**config.mk**
```make
export PLATFORM = ihp-sg13g2
export DESIGN_NAME = fpu_responder
export DESIGN_NICKNAME = d
export VERILOG_FILES = /design/src/rtl/fpu_responder.sv
export SDC_FILE = /design/constraint.sdc
export NUM_CORES = 1
export LEC_CHECK = 0
export BUFFER_PORTS_ARGS = -buffer_cell sg13g2_buf_2
export CAP_MARGIN = 0
export CORE_ASPECT_RATIO = 1.25
export CORE_MARGIN = 20
export CORE_UTILIZATION = 60
export CTS_BUF_LIST = sg13g2_buf_4 sg13g2_buf_8
export DETAILED_ROUTE_END_ITERATION = 8
export HOLD_SLACK_MARGIN = 0.03
export PLACE_DENSITY_LB_ADDON = 0.3
export SLEW_MARGIN = 20
export SYNTH_ARGS = -nofsm -noshare
export SYNTH_HDL_FRONTEND = slang
export SYNTH_SLANG_ARGS = --single-unit
```
**constraint.sdc**
```tcl
create_clock -name clk -period 7.3 [get_ports clk]
set_input_delay 1.825 -clock clk [delete_from_list [all_inputs] [get_ports clk]]
set_output_delay 1.825 -clock clk [all_outputs]
set_load 0.02 [all_outputs]
```
**src/rtl/fpu_responder.sv**
```systemverilog
// fpu_responder: fixed-latency sign-injection, compare and min/max responder
module fpu_responder #(
  parameter int LATENCY = 2
) (
  input  logic        clk,
  input  logic        rstn,
  input  logic [31:0] fpu_data_a,
  input  logic [31:0] fpu_data_b,
  input  logic [7:0]  fpu_data_c,
  input  logic [9:0]  fpu_in_valid,
  output logic [31:0] fpu_out,
  output logic        fpu_out_valid,
  output logic [7:0]  out_tag,
  output logic        proto_err
);
  logic               nan_a, nan_b, both_zero, lt, eq, ordered, one_hot, multi;
  logic [31:0]        min_v, max_v, res;
  logic [LATENCY-1:0] vld, vin;
  logic [31:0]        dat [LATENCY];
  logic [31:0]        din [LATENCY];
  logic [7:0]         tag [LATENCY];
  logic [7:0]         tin [LATENCY];
  assign nan_a     = &fpu_data_a[30:23] && |fpu_data_a[22:0];
  assign nan_b     = &fpu_data_b[30:23] && |fpu_data_b[22:0];
  assign ordered   = !nan_a && !nan_b;
  assign both_zero = ~|{fpu_data_a[30:0], fpu_data_b[30:0]};
  // sign-magnitude order: larger magnitude is smaller when both are negative
  assign lt = both_zero ? 1'b0 :
              fpu_data_a[31] != fpu_data_b[31] ? fpu_data_a[31] :
              fpu_data_a[31] ? fpu_data_a[30:0] > fpu_data_b[30:0] :
              fpu_data_a[30:0] < fpu_data_b[30:0];
  assign eq = both_zero || fpu_data_a == fpu_data_b;
  assign min_v = nan_a && nan_b ? 32'h7FC0_0000 :
                 nan_a ? fpu_data_b :
                 nan_b ? fpu_data_a :
                 both_zero ? {fpu_data_a[31] | fpu_data_b[31], 31'd0} :
                 lt ? fpu_data_a : fpu_data_b;
  assign max_v = nan_a && nan_b ? 32'h7FC0_0000 :
                 nan_a ? fpu_data_b :
                 nan_b ? fpu_data_a :
                 both_zero ? {fpu_data_a[31] & fpu_data_b[31], 31'd0} :
                 lt ? fpu_data_b : fpu_data_a;
  assign res = fpu_in_valid[0] ? {~fpu_data_a[31], fpu_data_a[30:0]} :
               fpu_in_valid[1] ? {1'b0, fpu_data_a[30:0]} :
               fpu_in_valid[2] ? {fpu_data_b[31], fpu_data_a[30:0]} :
               fpu_in_valid[3] ? {~fpu_data_b[31], fpu_data_a[30:0]} :
               fpu_in_valid[4] ? {31'd0, ordered && eq} :
               fpu_in_valid[5] ? {31'd0, ordered && lt} :
               fpu_in_valid[6] ? {31'd0, ordered && (lt || eq)} :
               fpu_in_valid[7] ? fpu_data_a :
               fpu_in_valid[8] ? min_v : max_v;
  assign multi   = |(fpu_in_valid & (fpu_in_valid - 10'd1));
  assign one_hot = |fpu_in_valid && !multi;
  assign vin     = LATENCY'({vld, one_hot});
  always_comb begin
    din[0] = res;
    tin[0] = fpu_data_c;
    for (int i = 1; i < LATENCY; i++) begin
      din[i] = dat[i-1];
      tin[i] = tag[i-1];
    end
  end
  // data/tag stages only load with a valid entry, so the last stage holds its value when idle
  always_ff @(posedge clk or negedge rstn) begin
    if (!rstn) begin
      vld       <= '0;
      proto_err <= 1'b0;
      for (int i = 0; i < LATENCY; i++) begin
        dat[i] <= '0;
        tag[i] <= '0;
      end
    end else begin
      vld       <= vin;
      proto_err <= proto_err | multi;
      for (int i = 0; i < LATENCY; i++) begin
        if (vin[i]) begin
          dat[i] <= din[i];
          tag[i] <= tin[i];
        end
      end
    end
  end
  assign fpu_out       = dat[LATENCY-1];
  assign out_tag       = tag[LATENCY-1];
  assign fpu_out_valid = vld[LATENCY-1];
endmodule

```
; After elaboration in Yosys (flattened, before gate mapping)
; Cells that the tools add are included.
[classes]
n_addsub = 1
n_mul = 0
div_mod_pow = 0
order_cmp = 2
n_eq_ne = 2
shifts = 0
muxes = 22
bitwise_logic = 6
reduce_logical = 21
[ops]
columns = op, n
row1 = 32-bit 2-to-1 mux, 19
row2 = 62-bit OR reduction, 1
row3 = 23-bit OR reduction, 2
row4 = 32-bit == test, 1
row5 = 31-bit greater-than comparator, 1
row6 = 31-bit < comparator, 1
row7 = 10-bit OR reduction, 2
row8 = 8-bit AND reduction, 2
row9 = 10-bit bitwise AND, 1
row10 = 10-bit by 1-bit subtractor with 10-bit output (second input constant), 1
row11 = 1-bit logical AND, 8
row12 = 1-bit logical NOT, 4
row13 = 1-bit 2-to-1 mux, 3
row14 = 1-bit logical OR, 2
row15 = 1-bit inverter, 2
row16 = 1-bit bitwise OR, 2
row17 = 1-bit bitwise AND, 1
row18 = 1-bit != test, 1
[word_totals]
regBits = 83
latchBits = 0
ram_bits = 0
rom_bits = 0
inputBits = 84
output_inout_bits = 42
word_cells = 60
mem_count = 0

; Logic depth before layout (Yosys ltp)
; Gate-level depths: netlist of run 1.
[depth]
word_depth = 18
depth_mapped = 16
mapped_depth_nobuf = 12

; Worst setup path after synthesis of run 1
; Ideal clock, no wire load.
[synth_path]
path_type = input port to flip-flop
startpoint = input port fpu_data_b[14]
endpoint = register dat[33] (netlist name)
setup_time_ns = 0.117
t_arrival_ns = 3.454
t_required_ns = 7.183
setup_slack_ns = 3.729
cell_stages = 14
path_buffers = 3
cell_sequence = nor2b_1 > nor4_2 > nand4_1 > nor4_2 > o21ai_1 > a21o_1 > a221oi_1 > buf_2 > mux2_1 > o21ai_1 > buf_4 > buf_8 > nand2_1 > nand2_1
[synth_between]
elab_chain_cells = 18
word_cells_on_any_way = 28
classes_between = 2 x order compare / 22 x mux / 4 x reduce/logical
[synth_rtl]
columns = item, line_no
row1 = from (decl), 8  ; input logic [31:0] fpu_data_b,
row2 = 31-bit < comparator or 31-bit greater-than comparator (tied branches), "31, 30"
row3 = 1-bit 2-to-1 mux, 30  ; fpu_data_a[31] ? fpu_data_a[30:0] > fpu_data_b[30:0] :
row4 = 1-bit 2-to-1 mux, 29  ; fpu_data_a[31] != fpu_data_b[31] ? fpu_data_a[31] :
row5 = 1-bit 2-to-1 mux, 28  ; assign lt = both_zero ? 1'b0 :
row6 = "32-bit 2-to-1 mux, on equally long branches", "42, 37"
row7 = "32-bit 2-to-1 mux, on equally long branches", "41, 36"
row8 = "32-bit 2-to-1 mux, on equally long branches", "40, 35"
row9 = "32-bit 2-to-1 mux, on equally long branches", "39, 34"
row10 = (+2 left out), n/a
row11 = 32-bit 2-to-1 mux *, 50  ; fpu_in_valid[7] ? fpu_data_a :
row12 = 32-bit 2-to-1 mux *, 49  ; fpu_in_valid[6] ? {31'd0, ordered && (lt || eq)} :
row13 = 32-bit 2-to-1 mux *, 48  ; fpu_in_valid[5] ? {31'd0, ordered && lt} :
row14 = 32-bit 2-to-1 mux *, 47  ; fpu_in_valid[4] ? {31'd0, ordered && eq} :
row15 = 32-bit 2-to-1 mux *, 46  ; fpu_in_valid[3] ? {~fpu_data_b[31], fpu_data_a[30:0]} :
row16 = 32-bit 2-to-1 mux *, 45  ; fpu_in_valid[2] ? {fpu_data_b[31], fpu_data_a[30:0]} :
row17 = 32-bit 2-to-1 mux *, 44  ; fpu_in_valid[1] ? {1'b0, fpu_data_a[30:0]} :
row18 = 32-bit 2-to-1 mux *, 43  ; assign res = fpu_in_valid[0] ? {~fpu_data_a[31], fpu_data_a[30:0]} :
row19 = "to (signal, indexed assignment)", 77  ; dat[i] <= din[i];
row20 = to (decl), 19  ; logic [31:0] dat [LATENCY];
; Every way passes the cells marked *; elsewhere a longest branch is shown, timed or not.
; A chain may end at the register's enable or synchronous reset.

; Worst setup path in the final report of run 1
[layout_path]
startpoint = input port fpu_data_b[11]
endpoint = register dat[46] (netlist name)
; The elaborated chain is that of the path after synthesis.

==> summary.md, run 1 <==
| Metric | Value |
|---|---|
| NumNets Final | 739 |
| Initial antenna violation count | 0 |
| Overflow after GRT | 0 |
| Fraction of layout cells with a size suffix above 1 | 0.2297 |
| Crit. End Element | flip-flop |
| Via count | 4338 |
| # rows | 35 |
| # resized after CTS | 0 |
| Critical path required time | 7.51 ns |
| Slew Limit Fails | 0 |
| Final wirelength | 19660 um |
| Clock sink count | 83 |
| Status | finished, violations left |
| I/O pin count | 126 |
| # hold bufs at CTS | 0 |
| Core area | 14350 um^2 |
| Largest net degree at the start of global routing | 17 |
| Clock Latency Late Sink | 0.34 ns |
| Worst VDD drop | 1.842 mV |
| Yosys cell types | 35 |
| Hold Worst Slack | 0.2974 ns |
| Detail Placement HPWL | 15830 um |
| Compound-Gate Fraction of Synth Area | 0.1113 |
| IO Port Bufs | 125 |
| Max stage delay on crit path | 0.32 ns |
| DRC Markers | 0 |
| Simple-Gate Fraction of Synth Area | 0.2132 |
| Deepest clock path buffer count | 2 |
| Crit Path Max Fanout | 8 |
| DRT iter0 DRCs | 295 |
| Layout Skew | 0.007028 ns |
| Layout fillers | 696 |
| Psw | 0.2018 mW |
| # Taps | 0 |
| Syn nets | 631 |
| Placed insts | 636 |
| Die height | 175.9 um |
| CTS tree | done |
| Worst Path Arrival | 4.25 ns |
| Pins over their fanout limit | 1 |
| Vias in the first global route | 4363 |
| Crit path top cell by count | buf_1 |
| P per Cell Area | 109.3 nW/um^2 |
| RSZ-0062 raised after global routing | false |
| Final setup fails | 0 |
| FF+latch count, synth | 83 |
| Sequential share of the synthesized area | 0.4590 |
| Post-synthesis mux area share | 0.1047 |
| Most common cell after layout, fill and taps aside | buf_2 |
| Post-layout min period | 4.037 ns |
| CTS clock-pin slew for the worst setup and hold paths | 0.03 ns |
| GRT Overall Usage | 0.1025 |
| Max_cap viols | 0 |
| Tot Pwr | 1.106 mW |
| CP startpoint kind | input pin |
| Actual slew at the worst max-slew pin | 0.3534 ns |
| Critical path type | in -> reg |
| Via density | 6.514 |
| Logic pwr share | 0.110 |
| Sw Ratio | 0.1825 |
| Root Driver | buf_4 |
| Final weighted congestion in routability-driven placement | 0.5359 |
| Critical path, cell by cell | buf_2 > xor2_1 > nor4_1 > nand4_1 > nor4_2 > o21ai_1 > a21o_1 > a221oi_1 > xnor2_1 > a21oi_2 > buf_1 > buf_1 > a22oi_1 > nand2_1 |
| Pre-Repair DR Iteration Count | 4 |
| Final Instance Count excl. Fillers | 666 |
| Fin util | 0.7048 |
| Antenna violation net count after detailed routing | 0 |
| Reg power frac | 0.626 |
| Int Power | 0.9039 mW |
| Synth warn | 1 |
| Area Growth Syn to Fin | 14.17% |
| H-tree depth | 4 |
| Clock buffer count from CTS | 17 |
| XOR/XNOR share of the synthesized area | 0.03113 |
| Violated checks | fanout limit |
| Syn Inst Count | 547 |
| Syn Area/Cell | 16.20 um^2 |
| Period utilization | 0.5530 |
| Die Wd | 148.7 um |
| Fin. Hold Viols | 0 |
| First-pass GRT wire length | 29920 um |
| HP Class | reg -> reg |
| Largest family of logic cells by synthesized area | simple AND/OR/NAND/NOR gates |
| Commonest cells after routing, fill and taps aside | 125 x buf_2, 83 x dfrbpq_1, 71 x nand2_1, 50 x mux2_1 |
| WL per Instance | 29.52 um |
| DIE AREA | 26150 um^2 |
| Leak | 322.5 nW |
| Post-CTS Repair Setup Buffers | 0 |
| Fmax | 247.7 MHz |
| Antenna cells | 0 |
| Fin Setup TNS | 0 ns |
| Worst slew margin | 0.8591 |
| CP max-delay cell | a221oi_1 |
| Clk network pwr share | 0.265 |
| Initial core utilization | 0.6173 |
| Area contributors post-synth | dfrbpq_1 46%, mux2_1 10%, nand2_1 5.8%, a22oi_1 4.8%, buf_1 4.4% |
| Synth top area share | 0.4590 |
| Synthesized cell area | 8860 um^2 |
| Synth area leader | dfrbpq_1 |
flip-flops by register name (all words and copies together) (netlist names):
signal / cells
dat: 32
fpu_out: 32
out_tag: 8
proto_err: 1
tag: 8
vld: 2
power groups by stage:
stage               clock (mW)  combinational [mW]  sequential [mW]
detailed placement           0               0.120            0.699
global route             0.318               0.132            0.695
global placement             0               0.116            0.697
finish                   0.293               0.122            0.692
CTS                      0.297               0.121            0.692
floorplan                    0              0.0728            0.693
cells by family (layout without fill, tap and decap cells):
kind of cell	Yosys count	after routing
flops	83	83
mux	51	51
simple gates	208	208
compound gates	92	92
xor+xnor	19	19
buf+inv	94	213
synthesized netlist by cell type:
cell type  count
nor3_1        10
a21o_1         3
nand3_1        5
a21oi_1       14
inv_1         26
dfrbpq_1      83
or2_1          6
o21ai_1       23
mux2_1        50
nand4_1        9
xor2_1        17
buf_4          2
buf_2          9
xnor2_1        2
and3_1         1
nor2_1        21
buf_8          3
nor2b_1       21
nor4_1        19
nand2_1       71
a221oi_1      11
buf_1         54
nor2b_2        1
or2_2          1
a21oi_2        2
mux2_2         1
nor3_2         1
a22oi_1       39
and4_1         2
nand2b_1      23
nand3b_1       3
or4_1          1
and2_1         5
or3_1          3
nor4_2         5
per-layer routing:
layer,up-vias,track usage,wire (um)
Metal2,1974,0.2716,10370
Metal5,-,0,11
Metal4,2,0.007736,1317
Metal1,2171,-,-
Metal3,191,0.1460,7958
path summary, 6_finish.rpt:
path,slack (ns),cells past startpoint,start,endpoint
hold reg to reg,0.30,2,dat[54]$_DFFE_PN0P_,dat[54]$_DFFE_PN0P_
max in group asynchronous,4.84,4,rstn,dat[56]$_DFFE_PN0P_
hold / removal,0.30,2,dat[54]$_DFFE_PN0P_,dat[54]$_DFFE_PN0P_
setup reg to reg,6.24,3,vld[0]$_DFF_PN0_,out_tag[6]$_DFFE_PN0P_
min in group asynchronous,1.72,1,rstn,fpu_out[31]$_DFFE_PN0P_
setup / recovery,3.26,14,fpu_data_b[11],dat[46]$_DFFE_PN0P_
through the flow:
stage          instance area [um^2]  setup slack [ns]
3_5_place_dp                   9653             3.007
5_1_grt                       10120             3.113
2_1_floorplan                  8860             3.729
6_report                      10120             3.263
4_1_cts                       10120             3.337
3_3_place_gp                   9653             3.063
area by class of cell:
cell class / instances / area (um^2) / area share
sequential: 83 / 4066 / 0.4020
timing repair buffer: 157 / 1366 / 0.1351
multi-input combinational: 370 / 4079 / 0.4032
inverter: 26 / 141.5 / 0.01399
clock buffer: 17 / 391.9 / 0.03874
clock inverter: 13 / 70.76 / 0.006996
critical path, delay by kind of cell:
kind / cells / cell delay, ns
compound gates: 5 / 0.90
xor+xnor: 2 / 0.38
buf+inv: 3 / 0.46
simple gates: 4 / 0.68
Note: power is estimated with default switching activity, not from simulation.
==> inputs of run 2 (changes only) <==
--- a/config.mk
+++ b/config.mk
@@ -5,11 +5,12 @@
 export SDC_FILE = /design/constraint.sdc
 export NUM_CORES = 1
 export LEC_CHECK = 0
+export ABC_AREA = 1
 export BUFFER_PORTS_ARGS = -buffer_cell sg13g2_buf_2
 export CAP_MARGIN = 0
 export CORE_ASPECT_RATIO = 1.25
 export CORE_MARGIN = 20
-export CORE_UTILIZATION = 60
+export CORE_UTILIZATION = 58
 export CTS_BUF_LIST = sg13g2_buf_4 sg13g2_buf_8
 export DETAILED_ROUTE_END_ITERATION = 8
 export HOLD_SLACK_MARGIN = 0.03
==> constraint.sdc (replaced) <==
create_clock -name clk -period 4.2 [get_ports clk]
set_input_delay 1.05 -clock clk [delete_from_list [all_inputs] [get_ports clk]]
set_output_delay 1.05 -clock clk [all_outputs]
set_load 0.02 [all_outputs]
==> summary.md, run 2 <==
| Metric | Value |
|---|---|
| Clk network pwr share | 0.252 (was 0.265) |
| GRT Overall Usage | 0.1135 (was 0.1025) |
| Placed Area | 11320 um^2 (was 9653 um^2) |
| IO Port Bufs | 125 (unchanged) |
| Critical path type | in -> reg (unchanged) |
| Fmax | 309.4 MHz |
| Max stage delay on crit path | 0.31 ns (was 0.32 ns) |
| P per Cell Area | 176.8 nW/um^2 (was 109.3 nW/um^2) |
| Worst setup slack after placement | 0.7207 ns (was 3.007 ns) |
| DRT iter0 DRCs | 487 (was 295) |
| Initial core utilization | 0.5932 (was 0.6173) |
| Psw | 0.4766 mW (was 0.2018 mW) |
| # hold bufs at CTS | 0 (unchanged) |
| Via density | 6.575 (was 6.514) |
| Antenna cells | 0 (unchanged) |
| Layout Skew | 0.009502 ns (was 0.007028 ns) |
| Pre-Repair DR Iteration Count | 5 (was 4) |
| RSZ-0062 raised after global routing | false (unchanged) |
| Clock buffer count from CTS | 17 (unchanged) |
| Post-layout min period | 3.232 ns |
| Die Wd | 160.3 um (was 148.7 um) |
| Fin Setup TNS | 0 ns (unchanged) |
| CTS tree | done (unchanged) |
| H-tree depth | 4 (unchanged) |
| Yosys cell types | 36 (was 35) |
| Syn nets | 894 (was 631) |
| Initial antenna violation count | 0 (unchanged) |
| Area contributors post-synth | dfrbpq_1 39%, a21oi_1 9.6%, nand2_1 7.1%, o21ai_1 6.7%, inv_1 4.6% (was dfrbpq_1 46%, mux2_1 10%, nand2_1 5.8%, a22oi_1 4.8%, buf_1 4.4%) |
| Area Growth Syn to Fin | 12.40% (was 14.17%) |
| Slew Limit Fails | 0 (unchanged) |
| Period utilization | 0.7696 |
| CTS clock-pin slew for the worst setup and hold paths | 0.03 ns (about the same) |
| Vias in the first global route | 5853 (was 4363) |
| Ys flop type | dfrbpq_1 (unchanged) |
| Synthesized cell area | 10490 um^2 (was 8860 um^2) |
| Die height | 190.4 um (was 175.9 um) |
| Detail Placement HPWL | 20840 um (was 15830 um) |
| Via count | 6246 (was 4338) |
| CP max-delay cell | o21ai_1 (was a221oi_1) |
| Antenna violation net count after detailed routing | 0 (unchanged) |
| Syn Inst Count | 810 (was 547) |
| Crit Path Max Fanout | 8 (unchanged) |
| HP Class | reg -> reg (unchanged) |
| Root Driver | buf_8 (was buf_4) |
| FF+latch count, synth | 83 (unchanged) |
| Final Worst Setup Slack | 0.9675 ns (was 3.263 ns) |
| Post-synth top cells | 111 x a21oi_1, 102 x nand2_1, 89 x inv_1 (was 83 x dfrbpq_1, 71 x nand2_1, 54 x buf_1) |
| Syn Area/Cell | 12.96 um^2 (was 16.20 um^2) |
| Worst slew margin | 0.8403 (was 0.8591) |
| Int Power | 1.608 mW (was 0.9039 mW) |
| Crit. End Element | flip-flop (unchanged) |
| Clock Latency Late Sink | 0.24 ns (was 0.34 ns) |
| Overflow after GRT | 0 (unchanged) |
| Worst VDD drop | 5.907 mV (was 1.842 mV) |
| Final weighted congestion in routability-driven placement | 0.5511 (was 0.5359) |
| Fin. Hold Viols | 0 (unchanged) |
| Clock sink count | 83 (unchanged) |
| Max_cap viols | 0 (unchanged) |
| Deepest clock path buffer count | 2 (unchanged) |
| Pins over their fanout limit | 1 (unchanged) |
| NumNets Final | 1023 (was 739) |
| Cell area after layout | 11800 um^2 (was 10120 um^2) |
| Synth warn | 1 (unchanged) |
| Worst Path Arrival | 3.33 ns (was 4.25 ns) |
| Largest net degree at the start of global routing | 17 (unchanged) |
| # Taps | 0 (unchanged) |
| Most common cell after layout, fill and taps aside | buf_2 (unchanged) |
| Commonest cells after routing, fill and taps aside | 125 x buf_2, 111 x a21oi_1, 102 x inv_1, 102 x nand2_1, 83 x dfrbpq_1 (was 125 x buf_2, 83 x dfrbpq_1, 71 x nand2_1, 50 x mux2_1) |
| Sequential share of the synthesized area | 0.3875 (was 0.4590) |
| I/O pin count | 126 (unchanged) |
| WL per Instance | 26.77 um (was 29.52 um) |
| Synth top area share | 0.3875 (was 0.4590) |
| DRC Markers | 0 (unchanged) |
| First-pass GRT wire length | 39690 um (was 29920 um) |
| Core area | 17690 um^2 (was 14350 um^2) |
| Synth area leader | dfrbpq_1 (unchanged) |
| Final setup fails | 0 (unchanged) |
| Violated checks | fanout limit (unchanged) |
| Reg power frac | 0.577 (was 0.626) |
| Critical path required time | 4.30 ns (was 7.51 ns) |
| DIE AREA | 30520 um^2 (was 26150 um^2) |
| # rows | 39 (was 35) |
| # resized after CTS | 0 (unchanged) |
| CP startpoint kind | input pin (unchanged) |
| Worst path top cell family by delay | simple AND/OR/NAND/NOR gates (was compound AO/OA/AOI/OAI gates) |
| Crit path top cell by count | nand2_2 (was buf_1) |
| Hold Worst Slack | 0.2844 ns (was 0.2974 ns) |
| Fin util | 0.6668 (was 0.7048) |
| Top-count cell post-synth | a21oi_1 (was dfrbpq_1) |
| Critical path, cell by cell | buf_2 > nor2_2 > nor3_2 > and2_1 > nand3b_1 > inv_2 > nand2b_2 > nor2_1 > nand2_2 > nand2_2 > nand2_2 > nand2_2 > nand2_2 > nand2_2 > nand2_1 > nand2_1 > nand2_2 > o21ai_1 > buf_1 > buf_1 > o21ai_1 > o21ai_1 > nand2_1 > a22oi_1 (was buf_2 > xor2_1 > nor4_1 > nand4_1 > nor4_2 > o21ai_1 > a21o_1 > a221oi_1 > xnor2_1 > a21oi_2 > buf_1 > buf_1 > a22oi_1 > nand2_1) |
| Post-CTS Repair Setup Buffers | 0 (unchanged) |
| Logic pwr share | 0.171 (was 0.110) |
| Status | finished, violations left (unchanged) |
| Sw Ratio | 0.2286 (was 0.1825) |
| Final wirelength | 25430 um (was 19660 um) |
| Leak | 428.2 nW (was 322.5 nW) |
| Fraction of layout cells with a size suffix above 1 | 0.2042 (was 0.2297) |
| Actual slew at the worst max-slew pin | 0.4003 ns (was 0.3534 ns) |
| Worst path buffer plus inverter count | 4 (was 3) |
==> run 2: cell types whose count changed after synthesis, moves of 17 or more <==
cell      delta
nor2_1      +34
nand2b_1    -21
a21oi_1     +97
nor2b_1     -17
mux2_1      -33
nand2_1     +31
inv_1       +63
o21ai_1     +54
nand3_1     +47
==> run 2: cell type report <==
class	count	area (um^2)
flip-flops and latches	83	4066
inverters	112	698.5
clock inverters	13	70.76
repair buffers	193	1628
clock buffers	17	401.0
fillers	945	5895
multi-input cells	532	4932
==> run 2: per-stage QoR <==
stage               cells  total power [mW]
global placement      920             1.552
CTS                   950             2.094
detailed placement    920             1.567
floorplan             810             1.447
global route          950             2.163
finish                950             2.085
==> run 2: kinds of logic after synthesis <==
kind of cell    Yosys count  synth area share
compound gates          236            0.2137
xor+xnor                  3          0.004150
buf+inv                 195            0.1427
flops                    83            0.3875
mux                      17           0.02940
simple gates            276            0.2225
==> run 2: worst paths after layout <==
check	endpoint	slack [ns]	cells past startpoint	start
hold reg to reg	fpu_out[1]$_DFFE_PN0P_	0.28	2	dat[33]$_DFFE_PN0P_
setup / recovery	dat[47]$_DFFE_PN0P_	0.97	24	fpu_data_a[26]
min in group asynchronous	out_tag[6]$_DFFE_PN0P_	1.03	1	rstn
max in group asynchronous	dat[62]$_DFFE_PN0P_	2.37	4	rstn
setup reg to reg	fpu_out[26]$_DFFE_PN0P_	2.92	7	vld[0]$_DFF_PN0_
hold / removal	fpu_out[1]$_DFFE_PN0P_	0.28	2	dat[33]$_DFFE_PN0P_
==> run 2: power groups by stage <==
stage          combinational (mW)  clock (mW)  sequential [mW]
5_1_grt                     0.394       0.559             1.21
2_1_floorplan               0.244           0             1.20
6_report                    0.357       0.525             1.20
3_3_place_gp                0.343           0             1.21
4_1_cts                     0.356       0.533             1.20
3_5_place_dp                0.354           0             1.21
==> run 2: tightest hold or removal path, stage by stage, from the launching register on <==
cell      delay [ns]
dfrbpq_1        0.17
inv_1           0.04
a21oi_1         0.05
==> run 2: per-layer routing <==
metal | track usage | wire length (um)
Metal4 | 0.009261 | 2468
Metal5 | 0 | 35
Metal3 | 0.1627 | 10380
Metal2 | 0.3005 | 12550
==> inputs of run 3 (changes only) <==
==> constraint.sdc (replaced) <==
create_clock -name clk -period 3.4 [get_ports clk]
set_input_delay 0.85 -clock clk [delete_from_list [all_inputs] [get_ports clk]]
set_output_delay 0.85 -clock clk [all_outputs]
set_load 0.02 [all_outputs]
==> summary.md, run 3 (synthesis results as in run 2) <==
| Metric | Value |
|---|---|
| Overflow after GRT | 0 (unchanged) |
| Post-CTS Repair Setup Buffers | 0 (unchanged) |
| Metal3 WL post-DR | 10260 um (was 10380 um) |
| Logic pwr share | 0.174 (was 0.171) |
| Core area | 17690 um^2 (unchanged) |
| Final weighted congestion in routability-driven placement | 0.5660 (was 0.5511) |
| # resized after CTS | 0 (unchanged) |
| Critical path required time | 3.49 ns (was 4.30 ns) |
| Via density | 6.561 (was 6.575) |
| Final wirelength | 25460 um (was 25430 um) |
| Layout Skew | 0.005197 ns (was 0.009502 ns) |
| Period utilization | 0.8578 |
| DRC Markers | 0 (unchanged) |
| Fmax | 342.9 MHz |
| Crit path top cell by count | nand2_2 (unchanged) |
| Register area | 4066 um^2 (unchanged) |
| DIE AREA | 30520 um^2 (unchanged) |
| Most common cell after layout, fill and taps aside | buf_2 (unchanged) |
| CP max-delay cell | o21ai_1 (unchanged) |
| Crit Path Max Fanout | 8 (unchanged) |
| Fraction of layout cells with a size suffix above 1 | 0.2057 (was 0.2042) |
| Final setup fails | 0 (unchanged) |
| Final Worst Setup Slack | 0.4835 ns (was 0.9675 ns) |
| Largest net degree at the start of global routing | 17 (unchanged) |
| Layout fillers | 944 (was 945) |
| Worst VDD drop | 9.162 mV (was 5.907 mV) |
| # Taps | 0 (unchanged) |
| P per Cell Area | 217.6 nW/um^2 (was 176.8 nW/um^2) |
| Max stage delay on crit path | 0.45 ns (was 0.31 ns) |
| Leak | 429.9 nW (was 428.2 nW) |
| Metal2 WL | 12750 um (was 12550 um) |
| Detail Placement HPWL | 21100 um (was 20840 um) |
| # hold bufs at CTS | 0 (unchanged) |
| Actual slew at the worst max-slew pin | 0.5296 ns (was 0.4003 ns) |
| Status | finished, violations left (unchanged) |
| Clock sink count | 83 (unchanged) |
| Deepest clock path buffer count | 2 (unchanged) |
| Slew Limit Fails | 0 (unchanged) |
| First-pass GRT wire length | 39420 um (was 39690 um) |
| CP startpoint kind | input pin (unchanged) |
| Clock Latency Late Sink | 0.23 ns (was 0.24 ns) |
| Max_cap viols | 0 (unchanged) |
| Worst slew margin | 0.7888 (was 0.8403) |
| Antenna cells | 0 (unchanged) |
| Fin Setup TNS | 0 ns (unchanged) |
| Clock buffer count from CTS | 17 (unchanged) |
| GRT Overall Usage | 0.1122 (was 0.1135) |
| Die Wd | 160.3 um (unchanged) |
| Critical path type | in -> reg (unchanged) |
| Sw Ratio | 0.2271 (was 0.2286) |
| Worst Path Arrival | 3.01 ns (was 3.33 ns) |
| Commonest cells after routing, fill and taps aside | 126 x buf_2, 111 x a21oi_1, 102 x inv_1, 102 x nand2_1, 83 x dfrbpq_1 (was 125 x buf_2, 111 x a21oi_1, 102 x inv_1, 102 x nand2_1, 83 x dfrbpq_1) |
| IO Port Bufs | 125 (unchanged) |
| Die height | 190.4 um (unchanged) |
| Worst setup slack after placement | 0.3284 ns (was 0.7207 ns) |
| Area Growth Syn to Fin | 12.78% (was 12.40%) |
| WL Metal4 | 2442 um (was 2468 um) |
| I/O pin count | 126 (unchanged) |
| Int Power | 1.990 mW (was 1.608 mW) |
| Via count | 6253 (was 6246) |
| CTS tree | done (unchanged) |
| CTS clock-pin slew for the worst setup and hold paths | 0.03 ns (about the same) |
| H-tree depth | 4 (unchanged) |
| Clk network pwr share | 0.249 (was 0.252) |
| Worst path top cell family by delay | simple AND/OR/NAND/NOR gates (unchanged) |
| Initial antenna violation count | 0 (unchanged) |
| Initial core utilization | 0.5932 (unchanged) |
| Reg power frac | 0.577 (about the same) |
| Pins over their fanout limit | 1 (unchanged) |
| Vias in the first global route | 5853 (unchanged) |
| Multi-input logic area | 4932 um^2 (unchanged) |
| Fin. Hold Viols | 0 (unchanged) |
| Crit. End Element | flip-flop (unchanged) |
| NumNets Final | 1026 (was 1023) |
| Psw | 0.5850 mW (was 0.4766 mW) |
| DRT iter0 DRCs | 623 (was 487) |
| RSZ-0062 raised after global routing | false (unchanged) |
| Violated checks | fanout limit (unchanged) |
| HP Class | reg -> reg (unchanged) |
| Worst path buffer plus inverter count | 3 (was 4) |
| WL per Instance | 26.72 um (was 26.77 um) |
| Pre-Repair DR Iteration Count | 4 (was 5) |
| Antenna violation net count after detailed routing | 0 (unchanged) |
| Post-layout min period | 2.916 ns |
| Root Driver | buf_8 (unchanged) |
| # rows | 39 (unchanged) |
run 3: changes by cell type in the layout (fill, tap and decap cells not counted), sizes merged:
cell | previous run | this run
buf | 210 | 213
run 3: layer usage:
metal / part of all wire / track usage
Metal5: 0.00063 / 0.0003447
Metal4: 0.096 / 0.009709
Metal3: 0.40 / 0.1536
Metal2: 0.50 / 0.3056
run 3: path summary, 6_finish.rpt:
kind | cells after the start | slack, ns | end | start
worst max-delay path | 25 | 0.48 | dat[44]$_DFFE_PN0P_ | fpu_data_a[10]
worst min-delay path | 2 | 0.30 | fpu_out[3]$_DFFE_PN0P_ | dat[35]$_DFFE_PN0P_
worst max register to register | 6 | 2.17 | fpu_out[26]$_DFFE_PN0P_ | vld[0]$_DFF_PN0_
worst min register to register | 2 | 0.30 | fpu_out[3]$_DFFE_PN0P_ | dat[35]$_DFFE_PN0P_
max in group asynchronous | 4 | 1.75 | fpu_out[24]$_DFFE_PN0P_ | rstn
min in group asynchronous | 1 | 0.85 | tag[11]$_DFFE_PN0P_ | rstn
run 3: power by group through the flow:
| stage | Clock, mW | Sequential [mW] | Combinational, mW |
|---|---|---|---|
| 6_report | 0.642 | 1.48 | 0.449 |
| 5_1_grt | 0.690 | 1.49 | 0.495 |
| 4_1_cts | 0.650 | 1.49 | 0.446 |
| 3_5_place_dp | 0 | 1.50 | 0.444 |
| 3_3_place_gp | 0 | 1.49 | 0.430 |
| 2_1_floorplan | 0 | 1.49 | 0.302 |
run 3: worst min-delay path: cells and delay by family (launching register included):
family / cells / cell delay [ns]
compound gates: 1 / 0.05
buf+inv: 1 / 0.04
flops: 1 / 0.17
run 3: layout make-up:
class | count | share of cell area
clock inverter | 13 | 0.005979
clock buffer | 17 | 0.03388
multi-input combinational | 532 | 0.4167
sequential | 83 | 0.3436
timing repair buffer | 196 | 0.1409
inverter | 112 | 0.05902
run 3: metrics by stage:
| stage | total power [mW] | cell area, um^2 | utilization | std cells | hold WS, ns |
|---|---|---|---|---|---|
| after global routing | 2.679 | 11840 | 0.6690 | 953 | 0.3097 |
| after CTS | 2.583 | 11840 | 0.6690 | 953 | 0.2960 |
| after detailed placement | 1.942 | 11360 | 0.6424 | 923 | 0.2862 |
| final | 2.576 | 11840 | 0.6690 | 953 | 0.2962 |
| after global placement | 1.923 | 11360 | 0.6424 | 923 | 0.2816 |
| after floorplan | 1.787 | 10490 | - | 810 | 0.1911 |
